`src/rtl/lanectrl_dly_pkg.sv`:
```
// +---------------------------------------------------------------------------+
// | lanectrl_dly_pkg : shared state type, status codes and parameter defaults |
// | Rev 1.0                                                                   |
// +---------------------------------------------------------------------------+
`default_nettype none

package lanectrl_dly_pkg;

  typedef enum logic [2:0] {
    S_IDLE   = 3'd0,
    S_PAUSE  = 3'd1,
    S_PULSE  = 3'd2,
    S_SETTLE = 3'd3,
    S_RESUME = 3'd4,
    S_DONE   = 3'd5
  } state_e;

  localparam logic [1:0] ST_OK    = 2'b00;
  localparam logic [1:0] ST_OOR   = 2'b01;
  localparam logic [1:0] ST_ABORT = 2'b10;

  localparam int DEF_STEP_W        = 9;
  localparam int DEF_SETTLE_CYCLES = 4;
  localparam int DEF_PAUSE_LEAD    = 2;

  function automatic int max_int(input int a, input int b);
    return (a > b) ? a : b;
  endfunction

endpackage

`default_nettype wire

```
`src/rtl/lanectrl_dly_timer.sv`:
```
// +---------------------------------------------------------------------------+
// | lanectrl_dly_timer : loadable down-counter, tc high while count is zero   |
// | Rev 1.0                                                                   |
// +---------------------------------------------------------------------------+
`default_nettype none

module lanectrl_dly_timer #(
  parameter int W = 3
) (
  input  logic         clk,
  input  logic         rst_n,
  input  logic         load,
  input  logic [W-1:0] load_val,
  output logic         tc
);

  localparam logic [W-1:0] ONE = W'(1);

  logic [W-1:0] count;

  always_ff @(posedge clk or negedge rst_n) begin
    if (!rst_n) begin
      count <= '0;
    end else if (load) begin
      count <= load_val;
    end else if (count != '0) begin
      count <= count - ONE;
    end
  end

  assign tc = (count == '0);

endmodule

`default_nettype wire

```
`src/rtl/lanectrl_dly_step_ctrl.sv`:
```
// +---------------------------------------------------------------------------+
// | lanectrl_dly_step_ctrl : LANECTRL delay-line tap sequencer (FAB_CLK)      |
// | Option macro LANECTRL_DLY_PAUSE_EN enables HS_IO_CLK_PAUSE lead/trail.    |
// | Rev 1.0                                                                   |
// +---------------------------------------------------------------------------+
`default_nettype none

module lanectrl_dly_step_ctrl
  import lanectrl_dly_pkg::*;
#(
  parameter int STEP_W        = DEF_STEP_W,
  parameter int SETTLE_CYCLES = DEF_SETTLE_CYCLES,
  parameter int PAUSE_LEAD    = DEF_PAUSE_LEAD
) (
  input  logic              FAB_CLK,
  input  logic              RESET_N,
  input  logic              REQ_VALID,
  output logic              REQ_READY,
  input  logic              REQ_SEL,
  input  logic              REQ_DIR,
  input  logic              REQ_LOAD,
  input  logic [STEP_W-1:0] REQ_STEPS,
  input  logic              ABORT,
  output logic              DONE,
  output logic [1:0]        DONE_STATUS,
  output logic [STEP_W-1:0] STEPS_DONE,
  output logic              DELAY_LINE_SEL,
  output logic              DELAY_LINE_DIRECTION,
  output logic              DELAY_LINE_MOVE,
  output logic              DELAY_LINE_LOAD,
  output logic              HS_IO_CLK_PAUSE,
  input  logic              RX_DELAY_LINE_OUT_OF_RANGE,
  input  logic              TX_DELAY_LINE_OUT_OF_RANGE
);

`ifdef LANECTRL_DLY_PAUSE_EN
  localparam bit PAUSE_EN = 1'b1;
`else
  localparam bit PAUSE_EN = 1'b0;
`endif

  localparam int                TMR_W     = $clog2(max_int(SETTLE_CYCLES, PAUSE_LEAD) + 1);
  localparam logic [TMR_W-1:0]  SETTLE_LD = TMR_W'(SETTLE_CYCLES - 1);
  localparam logic [TMR_W-1:0]  LEAD_LD   = TMR_W'(PAUSE_LEAD - 1);
  localparam logic [STEP_W-1:0] ONE_STEP  = STEP_W'(1);

  state_e             state;
  state_e             next_state;
  logic               tmr_load;
  logic [TMR_W-1:0]   tmr_val;
  logic               tmr_tc;
  logic [STEP_W-1:0]  steps_left;
  logic               load_req;
  logic               oor_sel;
  logic               accept;
  logic               pulse_is_load;
  logic               ready_d;
  logic               done_d;
  logic               move_d;
  logic               load_d;
  logic               pause_d;

  assign accept        = (state == S_IDLE) && REQ_VALID;
  assign oor_sel       = DELAY_LINE_SEL ? TX_DELAY_LINE_OUT_OF_RANGE : RX_DELAY_LINE_OUT_OF_RANGE;
  // The first pulse can follow accept directly, before load_req has been captured.
  assign pulse_is_load = (state == S_IDLE) ? REQ_LOAD : load_req;

  lanectrl_dly_timer #(
    .W (TMR_W)
  ) u_timer (
    .clk      (FAB_CLK),
    .rst_n    (RESET_N),
    .load     (tmr_load),
    .load_val (tmr_val),
    .tc       (tmr_tc)
  );

  always_ff @(posedge FAB_CLK or negedge RESET_N) begin
    if (!RESET_N) begin
      state <= S_IDLE;
    end else begin
      state <= next_state;
    end
  end

  always_comb begin
    next_state = state;
    tmr_load   = 1'b0;
    tmr_val    = SETTLE_LD;
    case (state)
      S_IDLE: begin
        if (REQ_VALID) begin
          if (!REQ_LOAD && (REQ_STEPS == '0)) begin
            next_state = S_DONE;
          end else if (PAUSE_EN) begin
            next_state = S_PAUSE;
            tmr_load   = 1'b1;
            tmr_val    = LEAD_LD;
          end else begin
            next_state = S_PULSE;
          end
        end
      end
      S_PAUSE: begin
        if (tmr_tc) next_state = S_PULSE;
      end
      S_PULSE: begin
        next_state = S_SETTLE;
        tmr_load   = 1'b1;
        tmr_val    = SETTLE_LD;
      end
      S_SETTLE: begin
        if (tmr_tc) begin
          if (oor_sel || ABORT || (steps_left == '0)) begin
            if (PAUSE_EN) begin
              next_state = S_RESUME;
              tmr_load   = 1'b1;
              tmr_val    = LEAD_LD;
            end else begin
              next_state = S_DONE;
            end
          end else begin
            next_state = S_PULSE;
          end
        end
      end
      S_RESUME: begin
        if (tmr_tc) next_state = S_DONE;
      end
      S_DONE:   next_state = S_IDLE;
      default:  next_state = S_IDLE;
    endcase
  end

  // Outputs are decoded from next_state and registered so the pins are glitch-free.
  always_comb begin
    ready_d = (next_state == S_IDLE);
    done_d  = (next_state == S_DONE);
    move_d  = (next_state == S_PULSE) && !pulse_is_load;
    load_d  = (next_state == S_PULSE) && pulse_is_load;
    pause_d = PAUSE_EN && (next_state inside {S_PAUSE, S_PULSE, S_SETTLE});
  end

  always_ff @(posedge FAB_CLK or negedge RESET_N) begin
    if (!RESET_N) begin
      REQ_READY       <= 1'b1;
      DONE            <= 1'b0;
      DELAY_LINE_MOVE <= 1'b0;
      DELAY_LINE_LOAD <= 1'b0;
      HS_IO_CLK_PAUSE <= 1'b0;
    end else begin
      REQ_READY       <= ready_d;
      DONE            <= done_d;
      DELAY_LINE_MOVE <= move_d;
      DELAY_LINE_LOAD <= load_d;
      HS_IO_CLK_PAUSE <= pause_d;
    end
  end

  always_ff @(posedge FAB_CLK or negedge RESET_N) begin
    if (!RESET_N) begin
      DELAY_LINE_SEL       <= 1'b0;
      DELAY_LINE_DIRECTION <= 1'b0;
      load_req             <= 1'b0;
      steps_left           <= '0;
      STEPS_DONE           <= '0;
      DONE_STATUS          <= ST_OK;
    end else begin
      if (accept) begin
        DELAY_LINE_SEL       <= REQ_SEL;
        DELAY_LINE_DIRECTION <= REQ_DIR;
        load_req             <= REQ_LOAD;
        steps_left           <= REQ_LOAD ? ONE_STEP : REQ_STEPS;
        STEPS_DONE           <= '0;
        DONE_STATUS          <= ST_OK;
      end
      if (state == S_PULSE) begin
        steps_left <= steps_left - ONE_STEP;
        STEPS_DONE <= STEPS_DONE + ONE_STEP;
      end
      // Out-of-range outranks abort at the settle sample point.
      if ((state == S_SETTLE) && tmr_tc) begin
        if (oor_sel) begin
          DONE_STATUS <= ST_OOR;
        end else if (ABORT) begin
          DONE_STATUS <= ST_ABORT;
        end
      end
    end
  end

endmodule

`default_nettype wire
```
`config.mk`:
```
export PLATFORM = ihp-sg13g2
export DESIGN_NAME = lanectrl_dly_step_ctrl
export DESIGN_NICKNAME = d
export VERILOG_FILES = /design/src/rtl/lanectrl_dly_pkg.sv /design/src/rtl/lanectrl_dly_timer.sv /design/src/rtl/lanectrl_dly_step_ctrl.sv
export SDC_FILE = /design/constraint.sdc
export NUM_CORES = 1
export LEC_CHECK = 0
export ABC_AREA = 1
export BUFFER_PORTS_ARGS = -buffer_cell sg13g2_buf_4
export CORE_UTILIZATION = 48
export CTS_BUF_LIST = sg13g2_buf_8 sg13g2_buf_16
export DETAILED_ROUTE_END_ITERATION = 12
export PLACE_DENSITY = 0.83
export SYNTH_ARGS = -nofsm -noshare
export SYNTH_HDL_FRONTEND = slang
export SYNTH_SLANG_ARGS = --single-unit
```
`constraint.sdc`:
```
create_clock -name FAB_CLK -period 1.4 [get_ports FAB_CLK]
set_input_delay 0 -clock FAB_CLK [delete_from_list [all_inputs] [get_ports FAB_CLK]]
set_output_delay 0 -clock FAB_CLK [all_outputs]
set_load 0.01 [all_outputs]
```
==> impl_results.md, run 1 <==
* Final Wtd Congestion at between 0.4 and 0.5
* Initial DRC Count at 76
* DP Wirelength at roughly 4300 µm
* Final net count at around 270
* Critical Path AT at between 1 and 1.5 ns
* WP data required at about 1.4 ns
* Chip height at between 100 and 150 µm
* Share of layout cells above drive strength 1 at 0.205
* Dpl cell area at ~3600 µm²
* Worst path cell trace: nand2_1 > nor2_1 > inv_1 > nor2_1 > inv_1 > nor2_1 > nand2_1 > nor3_2 > nand2_1 > o21ai_1
* Post-CTS sizing at 0
* Synth Net Count at about 220
* Top Family by Delay on Critical Path: simple AND/OR/NAND/NOR gates
* Final Hold Viols at 0
* CP max-delay cell: dfrbpq_1
* First drt pass iteration count at 4
* Antenna Nets Post-Route at 0
* Most frequent cells in the layout: 34 x buf_4, 33 x dfrbpq_1, 32 x inv_1, 32 x nand2_1, 21 x nor2_1
* Final Skew at between 0.002 and 0.0025 ns
* Sink Count at 33
* Register area share after synthesis at 0.531
* RSZ-0062 raised after global routing: false
* Core area at approximately 6000 µm²
* Post-Syn Area at between 3000 and 4000 µm²
* Clock-pin slew on the worst setup and hold paths at around 0.030 ns
* Final min period at 1.25 ns
* CTS Hold Buffers Added at 0
* VDD IR-drop max at roughly 0.018 V
* Vias at around 1500
* Initial antenna violation count at 0
* Root buf cell: buf_8
* Metal4 wire length at around 140 µm
* Endpoints failing setup at 0
* Yosys reg bits at 33
* Util after Layout at 0.646
* DR WL/cell at about 21 µm
* Crit path max fanout at 5
* # fillers at ~300
* Status: finished clean
* First-pass GRT wire length at about 8600 µm
* Max-Cap Viols at 0
* Metal3 routed WL at 2120 µm
* Final worst path period share at 0.895
* Initial core utilization at 0.508
* Clock Path Buffers at 2
* Tapcells at 0
* H-Tree Depth at 3
* Total Routed Length at 5350 µm
* Vias in the first global route at about 1400
* Cell area power density at 987 nW/µm²
* IO buf count at 34
* Clock latency on the worst-skew pair at about 0.17 ns
* Max stage delay on crit path at between 0.2 and 0.25 ns
* Largest net degree at the start of global routing at 9
* FP Rows at 20
* N_diodes at 0
* Die W at ~110 µm
* Cells after Synth at between 150 and 200
* DRT Metal2 WL at 3080 µm
* Routed vias/inst at ~5.7
* DRC at 0
* Die Area at about 13000 µm²
* Final hold slack at around 0.026 ns
* Worst setup EP type: register
* Final Cell Area at 3870 µm²
* Yosys cell types at 27
* Worst hold path type: primary input to register
* Mean post-synth cell area at around 15 µm²
* GR Overflow Total at 0
* Yosys warns at 1
* Buf+Inv Stages, Crit Path at 2
* Area Overhead vs Synth at 27.1%
* GRT Total Usage at 0.0609
* Relative slew slack at 0.865
* IO Pins at 36
* Final Max Slew Viols at 0
* Final setup TNS at 0 ns
* Worst slew pin tran at 0.340 ns
* Max-fanout violation count at 0
* Setup CP Type: register to register
* Post-CTS repair timing setup buffer count at 0
* Crit path launch type: register
* P_leak at 158 nW
* Maximum clock rate at about 800 MHz
* CTS tree: built
* Most common cell after layout, fill and taps aside: buf_4
* Num CTS Buffers at 9
cell usage after synthesis (all sizes together):
library cell,number,share of area
a21o,1,0.0042
buf,4,0.0095
o21ai,13,0.039
nor3,16,0.055
nand3b,1,0.0042
nand4,2,0.0072
xnor2,2,0.0095
and2,2,0.0060
dfrbpq,33,0.53
nor2,22,0.054
a22oi,3,0.011
mux2,3,0.018
inv,27,0.049
tielo,1,0.0024
and3,3,0.013
nand2,35,0.087
a21oi,12,0.038
nor2b,1,0.0030
nand3,10,0.030
nor4,1,0.0036
nand2b,1,0.0030
a221oi,5,0.024
cells by family after synthesis:
logic type | after synthesis | share of synthesized area
buf+inv | 31 | 0.0590
xor+xnor | 2 | 0.00954
mux | 3 | 0.0179
compound gates | 34 | 0.115
other cells | 1 | 0.00239
flops | 33 | 0.531
simple gates | 94 | 0.265
area by class of cell:
cell class	count	area (µm²)	share of cell area
repair buffers	49	602	0.156
tie cells	1	7.26	0.00188
multi-input cells	133	1240	0.321
flip-flops and latches	33	1620	0.418
clock buffers	9	212	0.0549
inverters	27	151	0.0389
clock inverters	7	38.1	0.00985
final timing paths:
check / cells past startpoint / slack [ns] / start / endpoint
min in group asynchronous: 1 / 0.04 / RESET_N / DELAY_LINE_MOVE
worst max register to register: 10 / 0.15 / STEPS_DONE[0] / STEPS_DONE[8]
worst min register to register: 1 / 0.29 / STEPS_DONE[8] / STEPS_DONE[8]
worst max-delay path: 10 / 0.15 / STEPS_DONE[0] / STEPS_DONE[8]
max in group asynchronous: 2 / 1.10 / RESET_N / state[0]
worst min-delay path: 2 / 0.03 / REQ_SEL / DELAY_LINE_SEL
sequential cells by signal, summed over array words and instances (netlist names), 2 cells and up:
name and count:
STEPS_DONE 9, steps_left 9, state 3, u_timer.count 3
DONE_STATUS 2
metal layers:
| layer | track usage | up-vias | part of all wire |
|---|---|---|---|
| Metal5 | 0 | - | 0 |
| Metal4 | 0 | 0 | 0.027 |
| Metal3 | 0.0909 | 33 | 0.40 |
| Metal2 | 0.161 | 637 | 0.58 |
| Metal1 | - | 805 | - |
where the power goes:
| group | internal, mW | switching (mW) | total (mW) |
|---|---|---|---|
| Combinational | 0.495 | 0.648 | 1.14 |
| Clock | 0.486 | 0.268 | 0.754 |
| Sequential | 1.78 | 0.138 | 1.92 |
| Total | 2.76 | 1.05 | 3.82 |
per-stage QoR:
step           instances  power, mW  setup WS (ns)
3_3_place_gp         243       3.05          0.243
2_1_floorplan        198       2.65          0.281
4_1_cts              259       3.84          0.166
5_1_grt              259       4.06         0.0291
3_5_place_dp         243       3.07          0.174
6_report             259       3.82          0.147
No activity file was read; power rests on OpenSTA's default activity.
==> run 2, diff against run 1 <==
--- a/config.mk
+++ b/config.mk
@@ -10,7 +10,9 @@
 export CORE_UTILIZATION = 48
 export CTS_BUF_LIST = sg13g2_buf_8 sg13g2_buf_16
 export DETAILED_ROUTE_END_ITERATION = 12
+export MAX_ROUTING_LAYER = Metal4
 export PLACE_DENSITY = 0.83
+export RECOVER_POWER = 100
 export SYNTH_ARGS = -nofsm -noshare
 export SYNTH_HDL_FRONTEND = slang
 export SYNTH_SLANG_ARGS = --single-unit
==> run 2 against run 1 <==
  * Sequential power barely moved
  * Combinational power down 4%
  * Count of clock-buffer cells in the layout stayed put
  * Final area shrank 0.94%
  * Fmax up 1.0%
  * Worst hold slack barely moved
  * Non-clock buffer count stayed put
==> impl_results.md, run 2 (same netlist as run 1, synthesis figures left out) <==
* Status: finished clean
* Final Max Slew Viols at 0 (unchanged)
* N_diodes at 0 (unchanged)
* Post-CTS sizing at 0 (unchanged)
* Final Skew at 0.00198 ns (-0.000203 ns)
* Final Wtd Congestion at 0.581 (+23%)
* Sink Count at 33 (unchanged)
* First-pass GRT wire length at 8550 µm (about the same)
* Vias at 1475 (unchanged)
* H-Tree Depth at 3 (unchanged)
* Initial antenna violation count at 0 (unchanged)
* Die Area at 13100 µm² (unchanged)
* Relative slew slack at 0.869 (+0.00483)
* Worst hold path type: primary input to register
* Final Hold Viols at 0 (unchanged)
* Final net count at 272 (unchanged)
* Crit path max fanout at 5 (unchanged)
* Share of layout cells above drive strength 1 at 0.116 (-0.0888)
* Post-CTS repair timing setup buffer count at 0 (unchanged)
* P_leak at 156 nW (-1.6%)
* FP Rows at 20 (unchanged)
* Largest net degree at the start of global routing at 9 (unchanged)
* Clock latency on the worst-skew pair at 0.17 ns (about the same)
* Clock Path Buffers at 2 (unchanged)
* Clock-pin slew on the worst setup and hold paths at 0.03 ns (about the same)
* Top flop regs: STEPS_DONE x9, steps_left x9
* Crit path launch type: register
* DP Worst Slack at 0.174 ns (unchanged)
* CTS tree: built
* # fillers at 317 (+2.6%)
* Num CTS Buffers at 9 (unchanged)
* Initial core utilization at 0.508 (unchanged)
* Initial DRC Count at 77 (+1.3%)
* Cell area power density at 981 nW/µm² (-0.59%)
* Root buf cell: buf_8
* RSZ-0062 raised after global routing: false
* DP Wirelength at 4280 µm (unchanged)
* Final worst path period share at 0.886 (-0.00896)
* Tapcells at 0 (unchanged)
* Worst slew pin tran at 0.327 ns (-0.0121 ns)
* DRC at 0 (unchanged)
* GR Overflow Total at 0 (unchanged)
* Max-fanout violation count at 0 (unchanged)
* Critical Path AT at 1.28 ns (about the same)
* IO buf count at 34 (unchanged)
* Chip height at 115 µm (unchanged)
* Area Overhead vs Synth at 25.9%
* Final setup TNS at 0 ns (unchanged)
* DR WL/cell at 20.7 µm (+0.26%)
* Core area at 5990 µm² (unchanged)
* Die W at 115 µm (unchanged)
* WP data required at 1.44 ns (about the same)
* Vias in the first global route at 1418 (+1.5%)
* Total Routed Length at 5360 µm (+0.26%)
* CTS Hold Buffers Added at 0 (unchanged)
* Final min period at 1.24 ns (-0.0125 ns)
* Most frequent cells in the layout: 34 x inv_1, 34 x nand2_1, 33 x dfrbpq_1, 22 x nor2_1, 18 x buf_1
* Worst setup EP type: register
* Max-Cap Viols at 0 (unchanged)
* Worst setup margin at 0.159 ns (+0.0125 ns)
* Maximum clock rate at 806 MHz (+1.0%)
* IO Pins at 36 (unchanged)
* Antenna Nets Post-Route at 0 (unchanged)
* First drt pass iteration count at 4 (unchanged)
* VDD IR-drop max at 0.0171 V (-3.9%)
* Setup CP Type: register to register
* Endpoints failing setup at 0 (unchanged)
* GRT Total Usage at 0.0842 (+0.0233)
* Routed vias/inst at 5.69 (unchanged)
-- run 2: cell count changes in the layout (fill, tap and decap cells not counted), sizes merged --
cell         change
buf             -15
dlygate4sd2     +15
-- run 2: power breakdown --
part           switching, mW  internal [mW]  total (mW)
registers              0.124           1.78        1.90
logic                  0.641          0.458        1.10
clock network          0.269          0.486       0.755
total                   1.03           2.72        3.76
-- run 2: stage by stage --
step                      cell area [µm²]  hold slack, ns  utilization  std cells  power (mW)
after floorplan                      3040          0.0970            -        198        2.65
after global placement               3620           0.196        0.604        243        3.05
after detailed placement             3620           0.196        0.604        243        3.07
after CTS                            3870          0.0194        0.646        259        3.84
after global routing                 3830          0.0180        0.640        259        4.00
final                                3830          0.0255        0.640        259        3.76
-- run 2: path summary, 6_finish.rpt --
path / cells past startpoint / slack (ns) / startpoint / to
min in group asynchronous: 1 / 0.13 / RESET_N / DELAY_LINE_MOVE
hold reg to reg: 1 / 0.29 / STEPS_DONE[8] / STEPS_DONE[8]
hold / removal: 2 / 0.03 / REQ_SEL / DELAY_LINE_SEL
setup / recovery: 10 / 0.16 / STEPS_DONE[0] / STEPS_DONE[8]
setup reg to reg: 10 / 0.16 / STEPS_DONE[0] / STEPS_DONE[8]
max in group asynchronous: 2 / 1.00 / RESET_N / state[0]
-- run 2: critical path: stages, from the launching register on --
cell and delay, ns:
dfrbpq_1 0.20, nand2_1 0.09, nor2_1 0.11, inv_1 0.07, nor2_1 0.11, inv_1 0.07
nor2_1 0.08, nand2_1 0.08, nor3_2 0.11, nand2_1 0.11, o21ai_1 0.09
-- run 2: cell type report --
class | count | area (µm²) | area share
sequential | 33 | 1620 | 0.422
multi-input combinational | 133 | 1230 | 0.321
timing repair buffer | 49 | 581 | 0.152
clock buffer | 9 | 212 | 0.0554
inverter | 27 | 147 | 0.0384
clock inverter | 7 | 38.1 | 0.00995
tie | 1 | 7.26 | 0.00189
-- run 2: routing by layer --
layer   vias to the layer above  track usage  wire length [µm]
Metal5                        -            -                 0
Metal4                        0            0               134
Metal3                       35       0.0909              2140
Metal2                      636        0.159              3090
Metal1                      804            -                 -
==> run 3, diff against run 2 <==
--- a/config.mk
+++ b/config.mk
@@ -8,7 +8,7 @@
 export ABC_AREA = 1
 export BUFFER_PORTS_ARGS = -buffer_cell sg13g2_buf_4
 export CORE_UTILIZATION = 48
-export CTS_BUF_LIST = sg13g2_buf_8 sg13g2_buf_16
+export CTS_BUF_LIST = sg13g2_buf_4
 export DETAILED_ROUTE_END_ITERATION = 12
 export MAX_ROUTING_LAYER = Metal4
 export PLACE_DENSITY = 0.83
==> run 3 against run 2 <==
  * Die area stayed put
  * First-iteration DRC count is 3.9% lower
  * Final area is 1.7% higher
==> impl_results.md, run 3 (same netlist as run 1, synthesis figures left out) <==
* Die W at 115 µm (unchanged)
* First drt pass iteration count at 4 (unchanged)
* Top flop regs: STEPS_DONE x9, steps_left x9
* WP data required at 1.49 ns (+0.05 ns)
* DRC at 0 (unchanged)
* Final Hold Viols at 0 (unchanged)
* Post-CTS repair timing setup buffer count at 0 (unchanged)
* Final net count at 281 (+3.3%)
* Worst Hold End: steps_left[1]
* Reg2Reg Setup Slack at 0.15 ns (about the same)
* Antenna Nets Post-Route at 0 (unchanged)
* FP Rows at 20 (unchanged)
* Setup CP Type: register to register
* Relative slew slack at 0.871 (+0.00199)
* Worst slew pin tran at 0.322 ns (-0.00498 ns)
* VDD IR-drop max at 0.0139 V (-19%)
* Final worst path period share at 0.894 (+0.00742)
* Maximum clock rate at 799 MHz (-0.83%)
* RSZ-0062 raised after global routing: false
* Area Overhead vs Synth at 28.0%
* CTS Hold Buffers Added at 9 (+9)
* Clock-pin slew on the worst setup and hold paths at 0.04 ns (about the same)
* Placed cell count at 243 (unchanged)
* Vias in the first global route at 1458 (+2.8%)
* Post-CTS sizing at 0 (unchanged)
* Vias at 1519 (+3.0%)
* DP Wirelength at 4280 µm (unchanged)
* Initial antenna violation count at 0 (unchanged)
* Final min period at 1.25 ns (+0.0104 ns)
* IO buf count at 34 (unchanged)
* Root buf cell: buf_4
* Worst hold path type: primary input to register
* Hold Path Stages at 5 (+3)
* Clock Path Buffers at 2 (unchanged)
* Largest net degree at the start of global routing at 9 (unchanged)
* H-Tree Depth at 3 (unchanged)
* GR Overflow Total at 0 (unchanged)
* Die Area at 13100 µm² (unchanged)
* RR Endpoint: STEPS_DONE[8]
* Most frequent cells in the layout: 34 x inv_1, 34 x nand2_1, 33 x dfrbpq_1, 25 x buf_4, 22 x nor2_1
* Core area at 5990 µm² (unchanged)
* N_diodes at 0 (unchanged)
* Final Wtd Congestion at 0.581 (unchanged)
* Endpoints failing setup at 0 (unchanged)
* Critical Path AT at 1.34 ns (+0.06 ns)
* Sequential Area at 1620 µm² (unchanged)
* Routed vias/inst at 5.67 (-0.48%)
* Finished Layout Cells at 268 (+3.5%)
* Chip height at 115 µm (unchanged)
* Final Skew at 0.00451 ns (+0.00252 ns)
* Status: finished clean
* Hold path start: REQ_STEPS[1]
* Final Cell Area at 3900 µm² (+1.7%)
* Share of layout cells above drive strength 1 at 0.112 (-0.00389)
* P_leak at 151 nW (-3.0%)
* Num CTS Buffers at 9 (unchanged)
* DP Worst Slack at 0.174 ns (unchanged)
* Util after Layout at 0.651 (+0.0109)
* Dpl cell area at 3620 µm² (unchanged)
* Sink Count at 33 (unchanged)
* Clock latency on the worst-skew pair at 0.22 ns (+0.05 ns)
* GRT Total Usage at 0.0881 (+0.00390)
* Worst setup margin at 0.149 ns (-0.0104 ns)
* Max-Cap Viols at 0 (unchanged)
* Worst setup EP type: register
* DR WL/cell at 21.0 µm (+1.6%)
* Initial core utilization at 0.508 (unchanged)
* Total Routed Length at 5630 µm (+5.1%)
* Multi-input logic area at 1230 µm² (unchanged)
* Final setup TNS at 0 ns (unchanged)
* CTS tree: built
* Final Max Slew Viols at 0 (unchanged)
* Crit path launch type: register
* Initial DRC Count at 74 (-3.9%)
* Final hold slack at 0.0477 ns (+0.0222 ns)
* Pwr Total at 3.51 mW (-6.7%)
* Cell area power density at 900 nW/µm² (-8.2%)
* # fillers at 318 (+0.32%)
* Tapcells at 0 (unchanged)
* Crit path max fanout at 5 (unchanged)
* IO Pins at 36 (unchanged)
* Max-fanout violation count at 0 (unchanged)
* Crit Reg-Reg Startpoint: STEPS_DONE[0]
* Register-to-Register Path Depth at 10 (unchanged)
* First-pass GRT wire length at 8830 µm (+3.3%)
[run 3: changes by cell type in the layout (fill, tap and decap cells not counted)]
cell and delta:
buf_8 -9, buf_4 +9, dlygate4sd3_1 +9
[run 3: layout make-up]
class,count,share of cell area
sequential,33,0.415
tie,1,0.00186
clock buffer,9,0.0335
timing repair buffer,58,0.187
multi-input combinational,133,0.315
clock inverter,7,0.00978
inverter,27,0.0377
[run 3: worst max-delay path by stage]
stage / start / end / slack, ns / cells after the start
3_5_place_dp: STEPS_DONE[0] / STEPS_DONE[8] / 0.17 / 11
6_report: STEPS_DONE[0] / STEPS_DONE[8] / 0.15 / 10
2_1_floorplan: STEPS_DONE[0] / STEPS_DONE[8] / 0.28 / 11
3_3_place_gp: STEPS_DONE[0] / STEPS_DONE[8] / 0.24 / 11
5_1_grt: steps_left[1] / REQ_READY / 0.009 / 8
4_1_cts: STEPS_DONE[0] / STEPS_DONE[8] / 0.15 / 10
[run 3: metal layers]
metal	global-route usage	wire length, µm	up-vias
Metal5	-	0	-
Metal4	0.00110	189	0
Metal3	0.0903	2270	30
Metal2	0.172	3180	666
Metal1	-	-	823
[run 3: where the power goes]
part,internal [mW],switching (mW)
sequential,1.78,0.127
clock,0.250,0.232
combinational,0.472,0.651
total,2.50,1.01
[run 3: worst max-delay path: stages, from the launching register on]
cell and delay (ns):
dfrbpq_1 0.21, nand2_1 0.10, nor2_1 0.11, inv_1 0.07
nor2_1 0.11, inv_1 0.06, nor2_1 0.08, nand2_1 0.08
nor3_2 0.11, nand2_1 0.11, o21ai_1 0.09
